This run uses the ASAP7 PDK with modified .lib files. The gates' delay, capacitance and power values were changed, so the results differ from those of the original ASAP7. The other PDK files (.lef, .gds, wire RC) are unchanged.

**config.mk**
```make
export PLATFORM = asap7
export DESIGN_NAME = instr_fetch_unit
export DESIGN_NICKNAME = d
export VERILOG_FILES = /design/src/rtl/riscv_pkg.sv /design/src/rtl/fetch_pc_next.sv /design/src/rtl/instr_fetch_unit.sv
export SDC_FILE = /design/constraint.sdc
export NUM_CORES = 1
export LEC_CHECK = 0
export BUFFER_PORTS_ARGS = -buffer_cell BUFx2_ASAP7_75t_R
export CELL_PAD_IN_SITES_DETAIL_PLACEMENT = 0
export CELL_PAD_IN_SITES_GLOBAL_PLACEMENT = 1
export CORE_UTILIZATION = 43
export CORNER = WC
export CTS_CLUSTER_DIAMETER = 10
export CTS_CLUSTER_SIZE = 14
export DETAILED_ROUTE_END_ITERATION = 6
export PLACE_DENSITY = 0.92
export RECOVER_POWER = 100
export SYNTH_ARGS = -nofsm -noshare
export SYNTH_HDL_FRONTEND = slang
export SYNTH_SLANG_ARGS = --single-unit
export WC_NLDM_LIB_FILES = /design/modified/asap7sc7p5t_AO_RVT_SS_nldm_211120.lib /design/modified/asap7sc7p5t_INVBUF_RVT_SS_nldm_220122.lib /design/modified/asap7sc7p5t_OA_RVT_SS_nldm_211120.lib /design/modified/asap7sc7p5t_SIMPLE_RVT_SS_nldm_211120.lib /design/modified/asap7sc7p5t_SEQ_RVT_SS_nldm_220123.lib
```
**constraint.sdc**
```tcl
# times in ps, capacitances in fF
create_clock -name clk -period 950 [get_ports clk]
set_input_delay 142.5 -clock clk [delete_from_list [all_inputs] [get_ports clk]]
set_output_delay 142.5 -clock clk [all_outputs]
set_load 0.5 [all_outputs]
```
**src/rtl/riscv_pkg.sv**
```systemverilog
// Shared definitions for the fetch stage and the main decoder: data width,
// major opcodes, fetch FSM states and fault codes.
package riscv_pkg;

    localparam int XLEN = 32;

    // Major opcodes seen by the decoder (instr[6:0])
    localparam logic [6:0] OPC_RTYPE  = 7'b0110011;
    localparam logic [6:0] OPC_LOAD   = 7'b0000011;
    localparam logic [6:0] OPC_STORE  = 7'b0100011;
    localparam logic [6:0] OPC_BRANCH = 7'b1100011;

    // Fetch FSM states
    typedef enum logic [2:0] {
        FS_BOOT  = 3'd0,
        FS_REQ   = 3'd1,
        FS_WAIT  = 3'd2,
        FS_HOLD  = 3'd3,
        FS_FAULT = 3'd4
    } fetch_state_e;

    // Sticky fault codes
    localparam logic [1:0] FC_NONE     = 2'b00;
    localparam logic [1:0] FC_TIMEOUT  = 2'b01;
    localparam logic [1:0] FC_MISALIGN = 2'b10;

endpackage

```
**src/rtl/fetch_pc_next.sv**
```systemverilog
// Next-PC computation for a retiring instruction: taken branch goes to
// pc + imm_b, everything else falls through to pc + 4 (both wrap mod 2^32).
module fetch_pc_next
    import riscv_pkg::*;
(
    input  logic [XLEN-1:0] pc,
    input  logic [XLEN-1:0] imm_b,
    input  logic            branch,
    input  logic            zero,
    output logic [XLEN-1:0] target,
    output logic            misaligned
);

    logic taken;

    assign taken      = branch & zero;
    assign target     = taken ? (pc + imm_b) : (pc + 32'd4);
    // Only a branch offset can break alignment, but checking the final
    // target keeps the rule simple and uniform.
    assign misaligned = |target[1:0];

endmodule

```
**src/rtl/instr_fetch_unit.sv**
```systemverilog
// Instruction fetch stage: owns the PC, fetches over a req/ack handshake,
// holds the instruction for the decoder until retire, and latches a sticky
// fault on memory timeout or a misaligned branch target.
module instr_fetch_unit
    import riscv_pkg::*;
#(
    parameter logic [31:0] RESET_PC       = 32'h0000_0000,
    parameter int          TIMEOUT_CYCLES = 16
) (
    input  logic        clk,
    input  logic        reset,
    output logic        imem_req,
    output logic [31:0] imem_addr,
    input  logic [31:0] imem_rdata,
    input  logic        imem_ack,
    output logic [31:0] instr,
    output logic [6:0]  opcode,
    output logic [31:0] pc,
    output logic        instr_valid,
    input  logic        instr_ready,
    input  logic        branch,
    input  logic        zero,
    input  logic [31:0] imm_b,
    output logic        fault,
    output logic [1:0]  fault_code
);

    // Counter holds 0..TIMEOUT_CYCLES-1 (value k-1 during WAIT cycle k)
    localparam int            CW       = (TIMEOUT_CYCLES > 1) ? $clog2(TIMEOUT_CYCLES) : 1;
    localparam logic [CW-1:0] CNT_LAST = CW'(TIMEOUT_CYCLES - 1);

    fetch_state_e  state_reg, state_next;
    logic [CW-1:0] cnt_reg, cnt_next;
    logic [31:0]   pc_reg, pc_next;
    logic [31:0]   instr_reg, instr_next;
    logic [1:0]    fault_code_reg, fault_code_next;

    logic [31:0]   target;
    logic          misaligned;

    fetch_pc_next u_pc_next (
        .pc         (pc_reg),
        .imm_b      (imm_b),
        .branch     (branch),
        .zero       (zero),
        .target     (target),
        .misaligned (misaligned)
    );

    // Next-state logic: acks only matter in REQ/WAIT, retire only in HOLD,
    // and FAULT holds everything until reset.
    always_comb begin
        state_next      = state_reg;
        cnt_next        = cnt_reg;
        pc_next         = pc_reg;
        instr_next      = instr_reg;
        fault_code_next = fault_code_reg;
        case (state_reg)
            FS_BOOT: state_next = FS_REQ;
            FS_REQ: begin
                if (imem_ack) begin
                    instr_next = imem_rdata;
                    state_next = FS_HOLD;
                end else begin
                    cnt_next   = '0;
                    state_next = FS_WAIT;
                end
            end
            FS_WAIT: begin
                if (imem_ack) begin
                    instr_next = imem_rdata;
                    state_next = FS_HOLD;
                end else if (cnt_reg == CNT_LAST) begin
                    fault_code_next = FC_TIMEOUT;
                    state_next      = FS_FAULT;
                end else begin
                    cnt_next = cnt_reg + 1'b1;
                end
            end
            FS_HOLD: begin
                if (instr_ready) begin
                    if (misaligned) begin
                        fault_code_next = FC_MISALIGN;
                        state_next      = FS_FAULT;
                    end else begin
                        pc_next    = target;
                        state_next = FS_REQ;
                    end
                end
            end
            FS_FAULT: state_next = FS_FAULT;
            default:  state_next = FS_BOOT;
        endcase
    end

    // State and datapath registers; reset abandons any outstanding request.
    always_ff @(posedge clk or posedge reset) begin
        if (reset) begin
            state_reg      <= FS_BOOT;
            cnt_reg        <= '0;
            pc_reg         <= RESET_PC;
            instr_reg      <= '0;
            fault_code_reg <= FC_NONE;
        end else begin
            state_reg      <= state_next;
            cnt_reg        <= cnt_next;
            pc_reg         <= pc_next;
            instr_reg      <= instr_next;
            fault_code_reg <= fault_code_next;
        end
    end

    assign imem_req    = (state_reg == FS_REQ);
    assign imem_addr   = pc_reg;
    assign pc          = pc_reg;
    assign instr       = instr_reg;
    assign opcode      = instr_reg[6:0];
    assign instr_valid = (state_reg == FS_HOLD);
    assign fault       = (state_reg == FS_FAULT);
    assign fault_code  = fault_code_reg;

endmodule

```
**asap7_excerpts/config.mk**
```make
# Some lines of asap7/config.mk
# A value set with ?= is a default, which the design's own settings replace.
export DONT_USE_CELLS          = *x1p*_ASAP7* *xp*_ASAP7*
export DONT_USE_CELLS          += SDF* ICG*
export IO_PLACER_H             ?= M4
export IO_PLACER_V             ?= M5
export PLACE_DENSITY ?= 0.60
export MIN_ROUTING_LAYER       ?= M2
export MIN_CLK_ROUTING_LAYER   ?= M4
export MAX_ROUTING_LAYER       ?= M7
```
**asap7_excerpts/tech.lef**
```lef
# Some lines of asap7/lef/asap7_tech_1x_201209.lef
LAYER M2
  TYPE ROUTING ;
  DIRECTION HORIZONTAL ;
  WIDTH 0.018 ;
  PITCH 0.045 0.036 ;
END M2
LAYER M3
  TYPE ROUTING ;
  DIRECTION VERTICAL ;
  PITCH 0.036 ;
  WIDTH 0.018 ;
END M3
LAYER M4
  TYPE ROUTING ;
  DIRECTION HORIZONTAL ;
  PITCH 0.048 ;
  WIDTH 0.024 ;
END M4
LAYER M5
  TYPE ROUTING ;
  DIRECTION VERTICAL ;
  PITCH 0.048 ;
  WIDTH 0.024 ;
END M5
LAYER M6
  TYPE ROUTING ;
  DIRECTION HORIZONTAL ;
  PITCH 0.064 ;
  WIDTH 0.032 ;
END M6
LAYER M7
  TYPE ROUTING ;
  DIRECTION VERTICAL ;
  PITCH 0.064 ;
  WIDTH 0.032 ;
  TYPE ROUTING ;
  DIRECTION VERTICAL ;
END M7
# Some lines of asap7/lef/asap7sc7p5t_28_R_1x_220121a.lef
SITE asap7sc7p5t
  CLASS CORE ;
  SIZE 0.054 BY 0.270 ;
END asap7sc7p5t
```
**asap7_excerpts/setRC.tcl**
```tcl
# Some lines of asap7/setRC.tcl
# kohm/um and fF/um, for estimates until the routed wires are extracted.
set_layer_rc -layer M2 -resistance 4.62311E-02 -capacitance 1.84542E-01
set_layer_rc -layer M3 -resistance 3.63251E-02 -capacitance 1.53955E-01
set_layer_rc -layer M4 -resistance 2.03083E-02 -capacitance 1.89434E-01
set_layer_rc -layer M5 -resistance 1.93005E-02 -capacitance 1.71593E-01
set_layer_rc -layer M6 -resistance 1.18619E-02 -capacitance 1.76146E-01
set_layer_rc -layer M7 -resistance 1.25311E-02 -capacitance 1.47030E-01
set_wire_rc -signal -resistance 3.23151E-02 -capacitance 1.73323E-01
set_wire_rc -clock -resistance 5.13971E-02 -capacitance 1.44549E-01
```
**asap7_excerpts/modified/cells.lib**
```liberty
/* modified .lib (not the original values) */
/* Excerpt of the modified library that the flow read. Cells: for some kinds of gate, the type with
   the most total area after synthesis (run 1). Some cells of the worst setup path after layout (run
   1) are included. Delay tables are given for some arcs of that path, cut to the rows and columns
   near its slews and loads. Further tables are examples, with their first few index points only.
   Units and nominal conditions, the same in each file, are given once. Everything else is left out.
   */
/* /design/modified/asap7sc7p5t_AO_RVT_SS_nldm_211120.lib (modified) */
library (asap7sc7p5t_AO_RVT_SS_nldm_211120) {
  delay_model : table_lookup;
  capacitive_load_unit (1,ff);
  leakage_power_unit : "1pW";
  time_unit : "1ps";
  voltage_unit : "1V";
  input_threshold_pct_fall : 50;
  input_threshold_pct_rise : 50;
  nom_voltage : 0.63;
  output_threshold_pct_fall : 50;
  output_threshold_pct_rise : 50;
  slew_lower_threshold_pct_fall : 10;
  slew_lower_threshold_pct_rise : 10;
  slew_upper_threshold_pct_fall : 90;
  slew_upper_threshold_pct_rise : 90;
  lu_table_template (delay_template_7x7_x1) {
    variable_1 : input_net_transition;
    variable_2 : total_output_net_capacitance;
  }
  cell (AO21x1_ASAP7_75t_R) {
    area : 0.08748;
    leakage_power () {
      value : 2680.56;
    }
    pin (Y) {
      direction : output;
      function : "(A1 * A2) + (B)";
      timing () {
        related_pin : "A1";
        timing_sense : positive_unate;
        timing_type : combinational;
        cell_rise (delay_template_7x7_x1) {
          index_1 ("5, 10");
          index_2 ("0.72, 1.44");
          values ( \
            "31.3989, 38.0804", \
            "33.0057, 39.6911" \
          );
        }
      }
    }
    pin (A1) {
      direction : input;
      capacitance : 0.42704;
    }
    pin (A2) {
      direction : input;
      capacitance : 0.438449;
    }
    pin (B) {
      direction : input;
      capacitance : 0.439187;
    }
  }
}
/* /design/modified/asap7sc7p5t_INVBUF_RVT_SS_nldm_220122.lib (modified) */
library (asap7sc7p5t_INVBUF_RVT_SS_nldm_211120) {
  lu_table_template (delay_template_7x7_x1) {
    variable_1 : input_net_transition;
    variable_2 : total_output_net_capacitance;
  }
  power_lut_template (power_template_7x7_x1) {
    variable_1 : input_transition_time;
    variable_2 : total_output_net_capacitance;
  }
  cell (BUFx2_ASAP7_75t_R) {
    area : 0.0729;
    leakage_power () {
      value : 2036.77;
    }
    pin (Y) {
      direction : output;
      function : "A";
      timing () {
        related_pin : "A";
        timing_sense : positive_unate;
        timing_type : combinational;
        cell_fall (delay_template_7x7_x1) {
          index_1 ("10, 20, 40");
          index_2 ("5.76, 11.52, 23.04, 46.08");
          values ( \
            "51.9376, 69.8884, 104.727, 174.048", \
            "56.4289, 74.4114, 109.286, 178.603", \
            "65.1177, 82.9137, 117.707, 186.977" \
          );
        }
      }
      internal_power () {
        related_pin : "A";
        rise_power (power_template_7x7_x1) {
          index_1 ("5, 10");
          index_2 ("1.44, 2.88");
          values ( \
            "0.225941, 0.236232", \
            "0.222818, 0.232764" \
          );
        }
      }
    }
    pin (A) {
      direction : input;
      capacitance : 0.460915;
    }
  }
  cell (INVx1_ASAP7_75t_R) {
    area : 0.04374;
    leakage_power () {
      value : 869.804;
    }
    pin (Y) {
      direction : output;
      function : "!A";
      timing () {
        related_pin : "A";
        timing_sense : negative_unate;
        timing_type : combinational;
        cell_rise (delay_template_7x7_x1) {
          index_1 ("40, 80, 160");
          index_2 ("0.72, 1.44, 2.88, 5.76, 11.52, 23.04");
          values ( \
            "31.6633, 42.1171, 57.9421, 86.8945, 144.467, 259.645", \
            "41.9659, 56.5224, 78.3807, 110.745, 168.497, 283.311", \
            "54.966, 75.1418, 105.684, 151.067, 216.417, 331.637" \
          );
        }
      }
    }
    pin (A) {
      direction : input;
      capacitance : 0.393561;
    }
  }
}
/* /design/modified/asap7sc7p5t_OA_RVT_SS_nldm_211120.lib (modified) */
library (asap7sc7p5t_OA_RVT_SS_nldm_211120) {
  lu_table_template (delay_template_7x7_x1) {
    variable_1 : input_net_transition;
    variable_2 : total_output_net_capacitance;
  }
  cell (OA21x2_ASAP7_75t_R) {
    area : 0.10206;
    leakage_power () {
      value : 3568.82;
    }
    pin (Y) {
      direction : output;
      function : "(A1 * B) + (A2 * B)";
      timing () {
        related_pin : "A2";
        timing_sense : positive_unate;
        timing_type : combinational;
        cell_rise (delay_template_7x7_x1) {
          index_1 ("80, 160, 320");
          index_2 ("1.44, 2.88");
          values ( \
            "70.7147, 78.8675", \
            "89.6514, 97.9215", \
            "115.171, 124.67" \
          );
        }
      }
    }
    pin (A1) {
      direction : input;
      capacitance : 0.400144;
    }
    pin (A2) {
      direction : input;
      capacitance : 0.423481;
    }
    pin (B) {
      direction : input;
      capacitance : 0.414654;
    }
  }
}
/* /design/modified/asap7sc7p5t_SIMPLE_RVT_SS_nldm_211120.lib (modified) */
library (asap7sc7p5t_SIMPLE_RVT_SS_nldm_211120) {
  lu_table_template (delay_template_7x7_x1) {
    variable_1 : input_net_transition;
    variable_2 : total_output_net_capacitance;
  }
  power_lut_template (power_template_7x7_x1) {
    variable_1 : input_transition_time;
    variable_2 : total_output_net_capacitance;
  }
  cell (AND2x2_ASAP7_75t_R) {
    area : 0.08748;
    leakage_power () {
      value : 3207.01;
    }
    pin (Y) {
      direction : output;
      function : "(A * B)";
    }
    pin (A) {
      direction : input;
      capacitance : 0.393796;
    }
    pin (B) {
      direction : input;
      capacitance : 0.431541;
    }
  }
  cell (AND3x1_ASAP7_75t_R) {
    area : 0.08748;
    pin (Y) {
      direction : output;
      function : "(A * B * C)";
      timing () {
        related_pin : "C";
        timing_sense : positive_unate;
        timing_type : combinational;
        cell_rise (delay_template_7x7_x1) {
          index_1 ("40, 80");
          index_2 ("1.44, 2.88, 5.76, 11.52");
          values ( \
            "44.7704, 54.4808, 72.5125, 107.684", \
            "50.7292, 60.7, 78.9227, 114.125" \
          );
        }
      }
    }
    pin (A) {
      direction : input;
      capacitance : 0.482828;
    }
    pin (B) {
      direction : input;
      capacitance : 0.449797;
    }
    pin (C) {
      direction : input;
      capacitance : 0.449102;
    }
  }
  cell (MAJx2_ASAP7_75t_R) {
    area : 0.13122;
    leakage_power () {
      value : 2879;
    }
    pin (Y) {
      direction : output;
      function : "(A * B) + (A * C) + (B * C)";
      timing () {
        related_pin : "A";
        timing_sense : positive_unate;
        timing_type : combinational;
        cell_rise (delay_template_7x7_x1) {
          index_1 ("5, 10");
          index_2 ("1.44, 2.88, 5.76");
          values ( \
            "35.8323, 42.4874, 54.0122", \
            "37.556, 44.1926, 55.7314" \
          );
        }
      }
    }
    pin (A) {
      direction : input;
      capacitance : 0.572556;
    }
    pin (B) {
      direction : input;
      capacitance : 1.07762;
    }
    pin (C) {
      direction : input;
      capacitance : 0.9091;
    }
  }
  cell (NAND2x1_ASAP7_75t_R) {
    area : 0.08748;
    leakage_power () {
      value : 1274.88;
    }
    pin (Y) {
      direction : output;
      function : "(!A) + (!B)";
      timing () {
        related_pin : "A";
        timing_sense : negative_unate;
        timing_type : combinational;
        cell_rise (delay_template_7x7_x1) {
          index_1 ("5, 10, 20");
          index_2 ("0.72, 1.44");
          values ( \
            "26.1164, 34.3976", \
            "28.9851, 37.3374", \
            "35.1574, 43.459" \
          );
        }
      }
    }
    pin (A) {
      direction : input;
      capacitance : 0.850907;
    }
    pin (B) {
      direction : input;
      capacitance : 0.850488;
    }
  }
  cell (NOR2x1_ASAP7_75t_R) {
    area : 0.08748;
    leakage_power () {
      value : 2015.27;
    }
    pin (Y) {
      direction : output;
      function : "(!A * !B)";
      timing () {
        related_pin : "A";
        timing_sense : negative_unate;
        timing_type : combinational;
        cell_rise (delay_template_7x7_x1) {
          index_1 ("5, 10, 20");
          index_2 ("0.72, 1.44");
          values ( \
            "17.8492, 23.8013", \
            "19.9383, 25.9346", \
            "23.5548, 29.5959" \
          );
        }
      }
    }
    pin (A) {
      direction : input;
      capacitance : 0.921401;
    }
    pin (B) {
      direction : input;
      capacitance : 0.936541;
    }
  }
  cell (OR2x2_ASAP7_75t_R) {
    area : 0.08748;
    leakage_power () {
      value : 2718.55;
    }
    pin (Y) {
      direction : output;
      function : "(A) + (B)";
      timing () {
        related_pin : "A";
        timing_sense : positive_unate;
        timing_type : combinational;
        cell_rise (delay_template_7x7_x1) {
          index_1 ("5, 10");
          index_2 ("1.44, 2.88, 5.76");
          values ( \
            "24.6494, 29.6633, 38.738", \
            "26.4287, 31.4379, 40.5412" \
          );
        }
      }
    }
    pin (A) {
      direction : input;
      capacitance : 0.350045;
    }
    pin (B) {
      direction : input;
      capacitance : 0.360248;
    }
  }
  cell (TIEHIx1_ASAP7_75t_R) {
    area : 0.04374;
    leakage_power () {
      value : 1.67021;
    }
    pin (H) {
      direction : output;
      function : "1";
    }
  }
  cell (XNOR2x2_ASAP7_75t_R) {
    area : 0.16038;
    leakage_power () {
      value : 5083.94;
    }
    pin (Y) {
      direction : output;
      function : "(A * B) + (!A * !B)";
      timing () {
        related_pin : "A";
        timing_sense : positive_unate;
        timing_type : combinational;
        when : "B";
        cell_rise (delay_template_7x7_x1) {
          index_1 ("5, 10, 20");
          index_2 ("1.44, 2.88");
          values ( \
            "40.9269, 48.48", \
            "42.6254, 50.1811", \
            "45.973, 53.5149" \
          );
        }
      }
      internal_power () {
        related_pin : "B";
        when : "!A";
        rise_power (power_template_7x7_x1) {
          index_1 ("5, 10, 20");
          index_2 ("1.44, 2.88");
          values ( \
            "0.527563, 0.53509", \
            "0.522736, 0.530104", \
            "0.517974, 0.525385" \
          );
        }
      }
    }
    pin (A) {
      direction : input;
      capacitance : 0.866103;
    }
    pin (B) {
      direction : input;
      capacitance : 0.824439;
    }
  }
}
/* /design/modified/asap7sc7p5t_SEQ_RVT_SS_nldm_220123.lib (modified) */
library (asap7sc7p5t_SEQ_RVT_SS_nldm_220123) {
  lu_table_template (delay_template_7x7) {
    variable_1 : input_net_transition;
    variable_2 : total_output_net_capacitance;
  }
  power_lut_template (passive_power_template_7x1) {
    variable_1 : input_transition_time;
  }
  cell (DFFASRHQNx1_ASAP7_75t_R) {
    area : 0.37908;
    leakage_power () {
      value : 6447.07;
    }
    pin (QN) {
      direction : output;
      function : "IQN";
      timing () {
        related_pin : "CLK";
        timing_sense : non_unate;
        timing_type : rising_edge;
        cell_fall (delay_template_7x7) {
          index_1 ("20, 40");
          index_2 ("1.44, 2.88");
          values ( \
            "95.2297, 109.433", \
            "102.134, 116.347" \
          );
        }
      }
    }
    pin (CLK) {
      direction : input;
      capacitance : 0.316807;
      internal_power () {
        when : "(!D * !RESETN * !SETN * !QN)";
        rise_power (passive_power_template_7x1) {
          index_1 ("5, 10");
          values ( \
            "0.375714, 0.372932" \
          );
        }
      }
    }
    pin (D) {
      direction : input;
      capacitance : 0.385302;
    }
    pin (RESETN) {
      direction : input;
      capacitance : 0.513938;
    }
    pin (SETN) {
      direction : input;
      capacitance : 0.749279;
    }
    ff (IQN,IQNN) {
      clear : "!SETN";
      clocked_on : "CLK";
      next_state : "!D";
      preset : "!RESETN";
    }
  }
}
```
(results with the modified .lib)
* Yosys cells after proc, flatten, opt, wreduce, memory -nomap -nowiden
Cells that the tools add are included.
** Storage, ports and cells
- Input port bits :: 70
- Register bits after elaboration :: 73
- Memories :: 0
- Memory bits (read-only) :: 0
- Logic and storage cells :: 48
- RAM bits :: 0
- Latch bits :: 0
- Output and inout port bits :: 108
** Operators by class
- Shift operators :: 0
- Bitwise logic cells :: 2
- Add/sub/neg operators :: 3
- Reductions and logical operators :: 10
- Div/mod/pow operators :: 0
- Magnitude comparators :: 0
- Equal/unequal tests :: 12
- Mux-type cells :: 16
- $mul :: 0
** Operators by type and width (count)
- adder 32 x 3 -> 32 bit, second input constant :: 1
- adder 32 bit :: 1
- 2-to-1 mux 32 bit :: 1
- case mux 3 bit (5 select lines) :: 1
- 2-to-1 mux 3 bit :: 4
- 2-to-1 mux 4 bit :: 3
- 2-to-1 mux 2 bit :: 4
- inequality test 2 bit, second input constant :: 4
- case mux 4 bit (2 select lines) :: 1
- == test 3 x 2 -> 1 bit, second input constant :: 2
- AND reduction 5 bit :: 1
- adder 4 x 1 -> 4 bit, second input constant :: 1
- == test 4 bit, second input constant :: 1
- inequality test 2 x 1 -> 1 bit, second input constant :: 2
- case mux 2 bit (2 select lines) :: 1
- AND reduction 2 bit :: 2
- AND reduction 4 bit :: 1
- nonzero test 2 bit :: 2
- OR reduction 2 bit :: 2
- == test 3 x 1 -> 1 bit, second input constant :: 1
- == test 3 bit, second input constant :: 1
- zero test 3 bit :: 1
- inequality test 3 bit, second input constant :: 1
- AND reduction 3 bit :: 1
- 3 further kinds :: 3

* Depth between registers and ports, before layout
Gate-level depths: netlist (run 1).
- Depth after elaboration :: 6
- Depth in mapped cells :: 13
- Gate-level depth less buffers :: 12

* By module
A second synthesis (run 1) with hierarchy kept.
** Second synthesis, totals
- Cells, all modules :: 900
- Area total of the unflattened synthesis :: 110.575 um^2
** By module, submodules not included
- instr_fetch_unit :: cells an instance 446, sequential area each 27.673 um^2, instances 1, area an instance 60.011 um^2
- fetch_pc_next :: cells an instance 454, sequential area each 0.000 um^2, instances 1, area an instance 50.563 um^2

* Least setup slack after synthesis (run 1)
Ideal clock, no wire load.
- Path kind :: register to register
- Start point :: register pc_reg[0] (netlist: imem_addr[0])
- End point :: register pc_reg[25] (netlist: imem_addr[25])
- Data arrival time :: 733.9 ps
- Cell stages (with the launch flop) :: 14
- Setup slack :: 180.8 ps
- Setup time :: 35.4 ps
- Period minus slack after synthesis :: 769.2 ps
- Path buffers :: 2
- Path through :: DFFASRHQNx1 INVx1 AND2x2 FAx1 AND3x1 AO22x1 AO32x1 AND2x2 NAND2x1 BUFx2 BUFx2 AOI22x1 NAND3x1 AO211x2
** Between the ends
- Longest elaborated chain between the ends :: 5
- Elaborated cells on any way between the ends :: 6
- Those cells by class :: 2 x add/sub; 1 x mux; 1 x bitwise; 2 x reduce/logical
** RTL lines
- start: declaration :: line instr_fetch_unit.sv:34 : logic [31:0] pc_reg, pc_next;
- start signal: assignment :: line instr_fetch_unit.sv:107 : pc_reg <= pc_next;
- adder 32 x 3 -> 32 bit or adder 32 bit (tied branches) :: line fetch_pc_next.sv:17 : assign target = taken ? (pc + imm_b) : (pc + 32'd4);
- 2-to-1 mux 32 bit (*) :: line fetch_pc_next.sv:17
- OR reduction 2 bit :: line fetch_pc_next.sv:20 : assign misaligned = |target[1:0];
- NOT 1 bit (no line)
- AND reduction 3 bit (no line)
Mark *: on every way between the ends. The rest lies on a longest branch, timed or not.
A chain may end at the register's enable or synchronous reset.

* Final worst setup path (run 1)
- Start point :: register state_reg[1]
- End point :: register instr_reg[26] (netlist: instr[26])
** Between the ends
- Longest elaborated chain between the ends :: 3
- Elaborated cells on any way between the ends :: 4
- Those cells by class :: 2 x eq/ne; 2 x reduce/logical
** RTL lines
- start: declaration :: line instr_fetch_unit.sv:32 : fetch_state_e state_reg, state_next;
- start signal: assignment :: line instr_fetch_unit.sv:105 : state_reg <= state_next;
- == test 3 x 1 -> 1 bit or == test 3 x 2 -> 1 bit (tied branches) :: line instr_fetch_unit.sv:58 : case (state_reg)
- OR reduction 2 bit (no line) (*)
- AND reduction 2 bit (no line) (*)
- end signal: assignment :: line instr_fetch_unit.sv:108 : instr_reg <= instr_next;
- end: declaration :: line instr_fetch_unit.sv:35 : logic [31:0] instr_reg, instr_next;
Marks and branches as above.

* Cells and area after synthesis (run 1), for the excerpt's cell types
** Cells by type
- DFFASRHQNx1 :: count 73, area of all instances 27.673 um^2
- BUFx2 :: count 113, area of all instances 8.238 um^2
- XNOR2x2 :: count 51, area of all instances 8.179 um^2
- OA21x2 :: count 54, area of all instances 5.511 um^2
- AND2x2 :: count 58, area of all instances 5.074 um^2
- AO21x1 :: count 56, area of all instances 4.899 um^2
- OR2x2 :: count 44, area of all instances 3.849 um^2
- INVx1 :: count 85, area of all instances 3.718 um^2
- AND3x1 :: count 37, area of all instances 3.237 um^2
- NAND2x1 :: count 35, area of all instances 3.062 um^2
- MAJx2 :: count 15, area of all instances 1.968 um^2
- NOR2x1 :: count 7, area of all instances 0.612 um^2
- TIEHIx1 :: count 1, area of all instances 0.044 um^2
- types not in the excerpt (27) :: count 232, area of all instances 27.760 um^2
- all cells :: count 861, area of all instances 103.824 um^2

* Slew, load and delay along the final worst setup path (run 1)
Extracted parasitics: loads include the wires, and delays are computed at the effective capacitance, not at the whole load.
** Launch
- Path kind :: register to register
- Clock arrival at the launching flip-flop :: 115.0 ps
** Arc by arc
- DFFASRHQNx1 :: pins CLK -> QN, edge in and out rise -> fall, wire delay to the input 0.0 ps, input transition 38.8 ps, fanout 4, output load 2.72 fF, arc delay 114.2 ps
- INVx1 :: pins A -> Y, edge in and out fall -> rise, wire delay to the input 0.3 ps, input transition 58.9 ps, fanout 2, output load 1.14 fF, arc delay 43.7 ps
- AND3x1 :: pins C -> Y, edge in and out rise -> rise, wire delay to the input 0.1 ps, input transition 51.3 ps, fanout 9, output load 5.72 fF, arc delay 73.7 ps
- OAI21x1 :: pins A1 -> Y, edge in and out rise -> fall, wire delay to the input 0.6 ps, input transition 87.7 ps, fanout 1, output load 0.56 fF, arc delay 31.3 ps
- BUFx2 :: pins A -> Y, edge in and out fall -> fall, wire delay to the input 0.0 ps, input transition 32.6 ps, fanout 33, output load 16.93 fF, arc delay 92.4 ps
- INVx1 :: pins A -> Y, edge in and out fall -> rise, wire delay to the input 7.6 ps, input transition 124.4 ps, fanout 33, output load 19.82 fF, arc delay 275.1 ps
- OA21x2 :: pins A2 -> Y, edge in and out rise -> rise, wire delay to the input 6.7 ps, input transition 482.3 ps, fanout 1, output load 0.69 fF, arc delay 135.5 ps
** At the end point
- Data arrival time :: 896.3 ps
- Required time :: 1030.7 ps
- Setup slack :: 134.4 ps

(results with the modified .lib)
==> impl_metrics.env, run 1 <==
export IMPL_outcome="finished, violations left"
export IMPL_violations="max-slew violations"
export IMPL_worst_setup_path_start_kind="register"
export IMPL_io_pins=178
export IMPL_layout_common_cells="BUFx2 (181), INVx1 (102), DFFASRHQNx1 (73), TIEHIx1 (73), AND2x2 (58)"
export IMPL_min_from="fault_code[0]"
export IMPL_n_fill_cell=1338
export IMPL_ys_ff_latch=73
export IMPL_yosysWarnings=1
export IMPL_cts_root_buf="BUFx4"
export IMPL_fp_dieH_um=17.54
export IMPL_netlist_instances=861
export IMPL_fin_tns_setup_ps=0
export IMPL_seqPwrFrac=0.362
export IMPL_nNetsFinal=1083
export IMPL_clock_latency_ps=116
export IMPL_cts_sinks=73
export IMPL_critical_path_arrival_ps=896
export IMPL_die_width_um=17.54
export IMPL_dp_cells=1115
export IMPL_place_area_um2=115.4
export IMPL_synth_comb_area_leader="simple AND/OR/NAND/NOR gates"
export IMPL_clockPowerShare=0.098
export IMPL_synth_xor_xnor_area_share=0.09423
export IMPL_clk_pin_slew_ps=39
export IMPL_slew_headroom=-1.140
export IMPL_fin_crit_sh=0.8585
export IMPL_peakVddDrop_mv=1.820
export IMPL_combPwrFrac=0.540
export IMPL_dr_wl_m3_um=1176
export IMPL_drv_cap=0
export IMPL_layout_min_cycle_time_ps=815.6
export IMPL_synth_flop_cell="DFFASRHQNx1"
export IMPL_grt_ovfl_total=0
export IMPL_rsz0062_at_grt="no"
export IMPL_m2Wirelength_um=907
export IMPL_ys_seq_area_frac=0.2665
export IMPL_async_reset_ff_frac=1.000
export IMPL_dr_total_vias=8371
export IMPL_timing_rr_end="instr[26]"
export IMPL_die_area_um2=307.6
export IMPL_portBuffers=177
export IMPL_cts_buffers=9
export IMPL_fmax_mhz=1226
export IMPL_finalSetupViolCount=0
export IMPL_grt_max_degree=44
export IMPL_diodes=0
export IMPL_critPathMaxStageDelay_ps=275
export IMPL_slew_violations=74
export IMPL_drive_gt1_frac=0.4616
export IMPL_switching_share=0.2501
export IMPL_intPower_uw=415.9
export IMPL_cpMaxStageDelayCell="INVx1"
export IMPL_core_area_um2=238.5
export IMPL_hold_end="fault_code[0]"
export IMPL_avgRoutedWirePerCell_um=2.199
export IMPL_avgSynthCellArea_um2=0.1206
export IMPL_crit_chain="INVx1, AND3x1, OAI21x1, BUFx2, INVx1, OA21x2"
export IMPL_row_count=57
export IMPL_stdcell_area_um2=116.6
export IMPL_wirelength_um=2485
export IMPL_crit_path_end_kind="register"
export IMPL_yosys_area_share_adder=0.02092
export IMPL_drc_errors=0
export IMPL_synth_cell_types=40
export IMPL_gr_usage_all_layers=0.09548
export IMPL_grt_pass1_wl_um=3800
export IMPL_layout_cells_non_filler=1130
export IMPL_holdWs_ps=85.98
export IMPL_r2r_start="state_reg[1]"
export IMPL_cts_tree="done"
export IMPL_leakagePower_uw=1.788
export IMPL_crit_fanout=33
export IMPL_reg2regPathDepth=6
export IMPL_crit_top_cell="INVx1"
export IMPL_htree_levels=3
export IMPL_cp_required_ps=1031
export IMPL_routed_top_layer="M5"
export IMPL_wl_m4_um=254
export IMPL_firstDrtPassIters=4
export IMPL_cts_buffer_depth=2
export IMPL_initial_core_util=0.4353
export IMPL_cp_top_family="buffers and inverters"
export IMPL_via_per_inst=7.408
export IMPL_cts_resized=0
export IMPL_synth_compound_area_share=0.2399
export IMPL_fin_util=0.4889
export IMPL_hold_viol=0
export IMPL_area_delta_synth_final_pct=12.32
export IMPL_dr_first_iter_drc_count=147
export IMPL_cp_num_buf_inv=3
export IMPL_grt_pass1_vias=7566
export IMPL_hpwl_um=1929
export IMPL_cts_setup_buffers=0
export IMPL_r2r_slack_ps=134
export IMPL_synth_simple_area_share=0.2507
export IMPL_antenna_left=0
export IMPL_worstMarginPinSlew_ps=684.9
export IMPL_worstHoldPathCells=1
export IMPL_synthesis_area_um2=103.8
export IMPL_finalClockSkew_ps=8.246
export IMPL_power_density_nw_per_um2=4776
export IMPL_final_common_cell="BUFx2"
export IMPL_p_sw_uw=139.3
export IMPL_holdBufCountCts=0
export IMPL_place_gp_congestion=0.5910
export IMPL_hp_class="register to register"
export IMPL_path_class="register to register"
## kinds of logic (layout without fill, tap and decap cells)
group | count (synthesis) | in the layout
xor+xnor | 61 | 61
other cells | 1 | 73
flops | 73 | 73
simple gates | 277 | 277
fa+ha+maj | 16 | 16
buf+inv | 218 | 301
compound gates | 215 | 215
## final cells by class
type | instances | area [um^2] | share of cell area
sequential | 73 | 27.67 | 0.2373
clock inverter | 4 | 0.3208 | 0.002751
tap | 114 | 3.324 | 0.02851
tie | 73 | 3.193 | 0.02738
multi-input combinational | 569 | 62.88 | 0.5393
timing repair buffer | 184 | 13.52 | 0.1159
inverter | 102 | 4.461 | 0.03826
clock buffer | 11 | 1.239 | 0.01063
## through the flow
| stage | total power (uW) | setup slack, ps |
|---|---|---|
| after floorplan | 479.1 | 180.8 |
| after global placement | 504.5 | 127.5 |
| after detailed placement | 506.1 | 115.2 |
| after CTS | 558.7 | 142.3 |
| after global routing | 574.9 | 88.89 |
| final | 557.0 | 134.4 |
## routing by layer
metal / GRT usage / vias up
M2: 0.2224 / 4556
M4: 0.02374 / 148
M6: 0 / 0
M5: 0.03745 / 0
M7: 0 / -
M1: - / 3125
M3: 0.1848 / 542
## worst max-delay path by stage
stage | startpoint | end | slack [ps] | depth (start not counted)
after floorplan | imem_addr[0] | imem_addr[25] | 181 | 13
after global placement | imm_b[0] | imem_addr[28] | 127 | 12
after detailed placement | imm_b[0] | imem_addr[28] | 115 | 12
after CTS | imem_addr[0] | imem_addr[28] | 142 | 12
after global routing | state_reg[1] | instr[26] | 89 | 6
final | state_reg[1] | instr[26] | 134 | 6
## worst reg2reg max path, stage by stage (launching register included)
cell	delay, ps
DFFASRHQNx1	114
INVx1	44
AND3x1	74
OAI21x1	32
BUFx2	92
INVx1	283
OA21x2	142
## power by group through the flow
| stage | Clock, uW | Sequential [uW] | Combinational (uW) |
|---|---|---|---|
| 3_3_place_gp | 0 | 205 | 299 |
| 2_1_floorplan | 0 | 200 | 279 |
| 3_5_place_dp | 0 | 206 | 300 |
| 6_report | 54.6 | 202 | 301 |
| 4_1_cts | 55.5 | 202 | 301 |
| 5_1_grt | 57.7 | 203 | 314 |
## cells in the mapped netlist, types with 16 or more instances
library cell    n  area share
AND2x2         58       0.049
AND3x1         37       0.031
AO21x1         56       0.047
BUFx2         113       0.079
DFFASRHQNx1    73        0.27
INVx1          85       0.036
INVx2          16      0.0090
NAND2x1        35       0.029
OA211x2        23       0.026
OA21x2         54       0.053
OR2x2          44       0.037
OR3x1          28       0.024
OR4x1          34       0.033
XNOR2x2        51       0.079
No activity file was read; power rests on OpenSTA's default activity.
==> run 2, diff against run 1 <==
Settings changed: CORE_UTILIZATION 43 to 25, PLACE_DENSITY 0.92 to 0.63, TNS_END_PERCENT set to 5.
(results with the modified .lib)
==> impl_metrics.env, run 2 (synthesis results as in run 1) <==
export IMPL_cts_buffers=9
export IMPL_dr_total_vias=8506
export IMPL_drv_cap=0
export IMPL_initial_core_util=0.2525
export IMPL_holdWs_ps=84.31
export IMPL_die_area_um2=500.8
export IMPL_place_area_um2=116.5
export IMPL_cts_setup_buffers=0
export IMPL_drive_gt1_frac=0.4606
export IMPL_cts_root_buf="BUFx4"
export IMPL_cts_tree="done"
export IMPL_via_per_inst=7.295
export IMPL_p_total_uw=559.5
export IMPL_diodes=0
export IMPL_violations="max-slew violations"
export IMPL_fin_crit_sh=0.8922
export IMPL_leakagePower_uw=1.787
export IMPL_fmax_mhz=1180
export IMPL_core_area_um2=411.2
export IMPL_worstMarginPinSlew_ps=650.9
export IMPL_avgRoutedWirePerCell_um=2.509
export IMPL_pre_cts_ws_ps=102.4
export IMPL_area_delta_synth_final_pct=13.28
export IMPL_grt_pass1_wl_um=4376
export IMPL_critical_path_arrival_ps=940
export IMPL_cp_required_ps=1043
export IMPL_hold_viol=0
export IMPL_row_count=75
export IMPL_rsz0062_at_grt="no"
export IMPL_slew_violations=69
export IMPL_crit_fanout=16
export IMPL_firstDrtPassIters=4
export IMPL_fp_dieH_um=22.38
export IMPL_portBuffers=177
export IMPL_peakVddDrop_mv=1.521
export IMPL_worstHoldPathCells=3
export IMPL_worst_setup_path_start_kind="register"
export IMPL_cts_resized=0
export IMPL_slew_headroom=-1.034
export IMPL_postLayoutSetupSlackWorst_ps=102.4
export IMPL_clock_latency_ps=120
export IMPL_gr_usage_all_layers=0.06920
export IMPL_finalClockSkew_ps=7.734
export IMPL_cts_buffer_depth=2
export IMPL_crit_path_end_kind="register"
export IMPL_layout_min_cycle_time_ps=847.6
export IMPL_antenna_left=0
export IMPL_hpwl_um=2265
export IMPL_grt_max_degree=44
export IMPL_outcome="finished, violations left"
export IMPL_place_gp_congestion=0.5706
export IMPL_clk_pin_slew_ps=45
export IMPL_power_density_nw_per_um2=4757
export IMPL_hp_class="primary input to register"
export IMPL_io_pins=178
export IMPL_stdcell_area_um2=117.6
export IMPL_dr_first_iter_drc_count=174
export IMPL_cts_sinks=73
export IMPL_nNetsFinal=1082
export IMPL_fin_tns_setup_ps=0
export IMPL_grt_ovfl_total=0
export IMPL_layout_common_cells="BUFx2 (179), INVx1 (103), DFFASRHQNx1 (73), TIEHIx1 (73), AND2x2 (58)"
export IMPL_holdBufCountCts=0
export IMPL_reg2regPathDepth=12
export IMPL_drc_errors=0
export IMPL_die_width_um=22.38
export IMPL_finalSetupViolCount=0
export IMPL_final_common_cell="BUFx2"
export IMPL_htree_levels=3
export IMPL_grt_pass1_vias=7804
export IMPL_wirelength_um=2925
export IMPL_path_class="register to register"
-- run 2: cell types whose count changed in the layout (fill, tap and decap cells not counted), sizes merged --
| cell | change |
|---|---|
| BUF | -2 |
| INV | +2 |
-- run 2: critical path, stage by stage, from the launching register on --
cell,delay (ps)
DFFASRHQNx1,107
INVx1,75
FAx1,107
AND3x1,43
AO22x1,39
AO32x1,60
AND3x1,73
BUFx2,101
AND3x1,47
INVx1,18
OR4x1,59
NAND3x1,41
AO21x2,50
-- run 2: path summary, 6_finish.rpt --
| check | startpoint | to | slack, ps |
|---|---|---|---|
| min | imem_rdata[6] | instr[6] | 84 |
| max reg2reg | imem_addr[1] | imem_addr[29] | 102 |
| min reg2reg | fault_code[0] | fault_code[0] | 87 |
| min in group asynchronous | reset | instr[3] | 221 |
| max | imem_addr[1] | imem_addr[29] | 102 |
| max in group asynchronous | reset | imem_addr[5] | 366 |
-- run 2: layout make-up --
class / count / area (um^2)
clock inverter: 6 / 0.5103
clock buffer: 10 / 1.064
fill: 2004 / 293.5
timing repair buffer: 183 / 13.46
inverter: 102 / 4.461
sequential: 73 / 27.67
tie: 73 / 3.193
tap: 150 / 4.374
multi-input combinational: 569 / 62.88
-- run 2: layer usage --
layer  vias up  track usage  wire length [um]
M5           0      0.02320               130
M6           0            0                 0
M3         496       0.1336              1362
M2        4764       0.1589              1186
M4         122      0.02311               247
M7           -            0                 0
M1        3124            -                 -
-- run 2: report_power, final --
group	switching, uW	total, uW	internal (uW)	leakage [uW]
Combinational	104	304	198	1.47
Sequential	16.3	201	185	0.292
Clock	24.8	54.5	29.7	0.0291
Total	145	560	413	1.79
-- run 2: through the flow --
step / std cells / util
floorplan: 933 / -
global placement: 1150 / 0.2832
detailed placement: 1150 / 0.2832
CTS: 1166 / 0.2871
global route: 1166 / 0.2861
finish: 1166 / 0.2861
==> run 3, diff against run 2 <==
Settings changed: RECOVER_POWER 100 to unset.
(results with the modified .lib)
==> impl_metrics.env, run 3 (synthesis results as in run 1) <==
export IMPL_outcome="complete, no violations"
export IMPL_cts_setup_buffers=0
export IMPL_p_sw_uw=145.5
export IMPL_drc_errors=0
export IMPL_m2Wirelength_um=1184
export IMPL_dr_first_iter_drc_count=174
export IMPL_htree_levels=3
export IMPL_crit_path_end_kind="register"
export IMPL_p_total_uw=559.7
export IMPL_multi_input_area_um2=62.88
export IMPL_cp_required_ps=1043
export IMPL_hp_class="primary input to async pin"
export IMPL_finalClockSkew_ps=7.734
export IMPL_nNetsFinal=1082
export IMPL_leakagePower_uw=1.809
export IMPL_die_width_um=22.38
export IMPL_worstMarginPinSlew_ps=256.6
export IMPL_core_area_um2=411.2
export IMPL_dp_cells=1150
export IMPL_fmax_mhz=1226
export IMPL_layout_min_cycle_time_ps=815.4
export IMPL_holdBufCountCts=0
export IMPL_cts_buffers=9
export IMPL_combPwrFrac=0.542
export IMPL_critical_path_arrival_ps=909
export IMPL_clock_latency_ps=120
export IMPL_wirelength_um=2925
export IMPL_dr_wl_m3_um=1360
export IMPL_worst_setup_path_start_kind="register"
export IMPL_seqPwrFrac=0.360
export IMPL_grt_pass1_vias=7804
export IMPL_hold_viol=0
export IMPL_drv_cap=0
export IMPL_peakVddDrop_mv=1.514
export IMPL_layout_common_cells="BUFx2 (177), INVx1 (84), DFFASRHQNx1 (73), TIEHIx1 (73), AND2x2 (58)"
export IMPL_gr_usage_all_layers=0.06920
export IMPL_drive_gt1_frac=0.4793
export IMPL_portBuffers=177
export IMPL_hpwl_um=2265
export IMPL_via_per_inst=7.299
export IMPL_diodes=0
export IMPL_n_fill_cell=1998
export IMPL_rsz0062_at_grt="no"
export IMPL_grt_pass1_wl_um=4376
export IMPL_initial_core_util=0.2525
export IMPL_crit_fanout=4
export IMPL_firstDrtPassIters=4
export IMPL_grt_ovfl_total=0
export IMPL_finalSetupViolCount=0
export IMPL_fp_dieH_um=22.38
export IMPL_cts_root_buf="BUFx4"
export IMPL_r2r_slack_ps=135
export IMPL_path_class="register to register"
export IMPL_dr_total_vias=8511
export IMPL_final_common_cell="BUFx2"
export IMPL_avgRoutedWirePerCell_um=2.509
export IMPL_cts_sinks=73
export IMPL_io_pins=178
export IMPL_wl_m4_um=250
export IMPL_area_delta_synth_final_pct=13.68
export IMPL_cts_buffer_depth=2
export IMPL_cts_tree="done"
export IMPL_final_seq_area_um2=27.67
export IMPL_slew_headroom=0.1982
export IMPL_fin_crit_sh=0.8584
export IMPL_holdWs_ps=70.19
export IMPL_fin_tns_setup_ps=0
export IMPL_fin_util=0.2871
export IMPL_slew_violations=0
export IMPL_intPower_uw=412.4
export IMPL_switching_share=0.2600
export IMPL_clk_pin_slew_ps=42
export IMPL_die_area_um2=500.8
export IMPL_grt_max_degree=44
export IMPL_clockPowerShare=0.097
export IMPL_place_gp_congestion=0.5706
export IMPL_power_density_nw_per_um2=4742
export IMPL_row_count=75
export IMPL_layout_cells_non_filler=1166
export IMPL_antenna_left=0
export IMPL_cts_resized=0
## run 3: power by group through the flow
stage / Sequential, uW / Clock [uW] / Combinational [uW]
finish: 202 / 54.5 / 304
global placement: 206 / 0 / 305
detailed placement: 206 / 0 / 305
CTS: 202 / 56.1 / 306
global route: 204 / 58.6 / 319
floorplan: 200 / 0 / 279
## run 3: cell type report
class | count | share of cell area
tap | 150 | 0.03706
clock buffer | 10 | 0.009018
multi-input combinational | 569 | 0.5328
clock inverter | 6 | 0.004324
timing repair buffer | 183 | 0.1148
inverter | 102 | 0.04052
sequential | 73 | 0.2345
tie | 73 | 0.02705
## run 3: metrics by stage
stage	instance area, um^2	worst slack [ps]
6_report	118.0	134.6
5_1_grt	118.0	85.53
4_1_cts	118.0	127.2
3_5_place_dp	116.5	102.4
3_3_place_gp	116.5	120.9
2_1_floorplan	107.0	180.8
## run 3: path summary, 6_finish.rpt
check / start / end / cells past startpoint
max: imem_addr[0] / imem_addr[28] / 12
min: reset / instr[3] / 2
max reg2reg: imem_addr[0] / imem_addr[28] / 12
min reg2reg: fault_code[0] / fault_code[0] / 1
max in group asynchronous: reset / imem_addr[5] / 3
min in group clk: imem_rdata[6] / instr[6] / 3
## run 3: worst max-delay path, stage by stage (launching register included)
cell and delay, ps:
DFFASRHQNx1 101, INVx1 45, AND2x2 45, FAx1 51, INVx1 49, MAJx2 62, AO21x1 53, AO21x1 72
NAND3x1 88, NAND2x1 56, NAND2x1 57, AOI211x1 44, XNOR2x2 64
## run 3: routing by layer
layer | GRT usage | share of wire
M5 | 0.02320 | 0.044
M2 | 0.1589 | 0.40
M7 | 0 | 0
M3 | 0.1336 | 0.46
M4 | 0.02311 | 0.085
M6 | 0 | 0
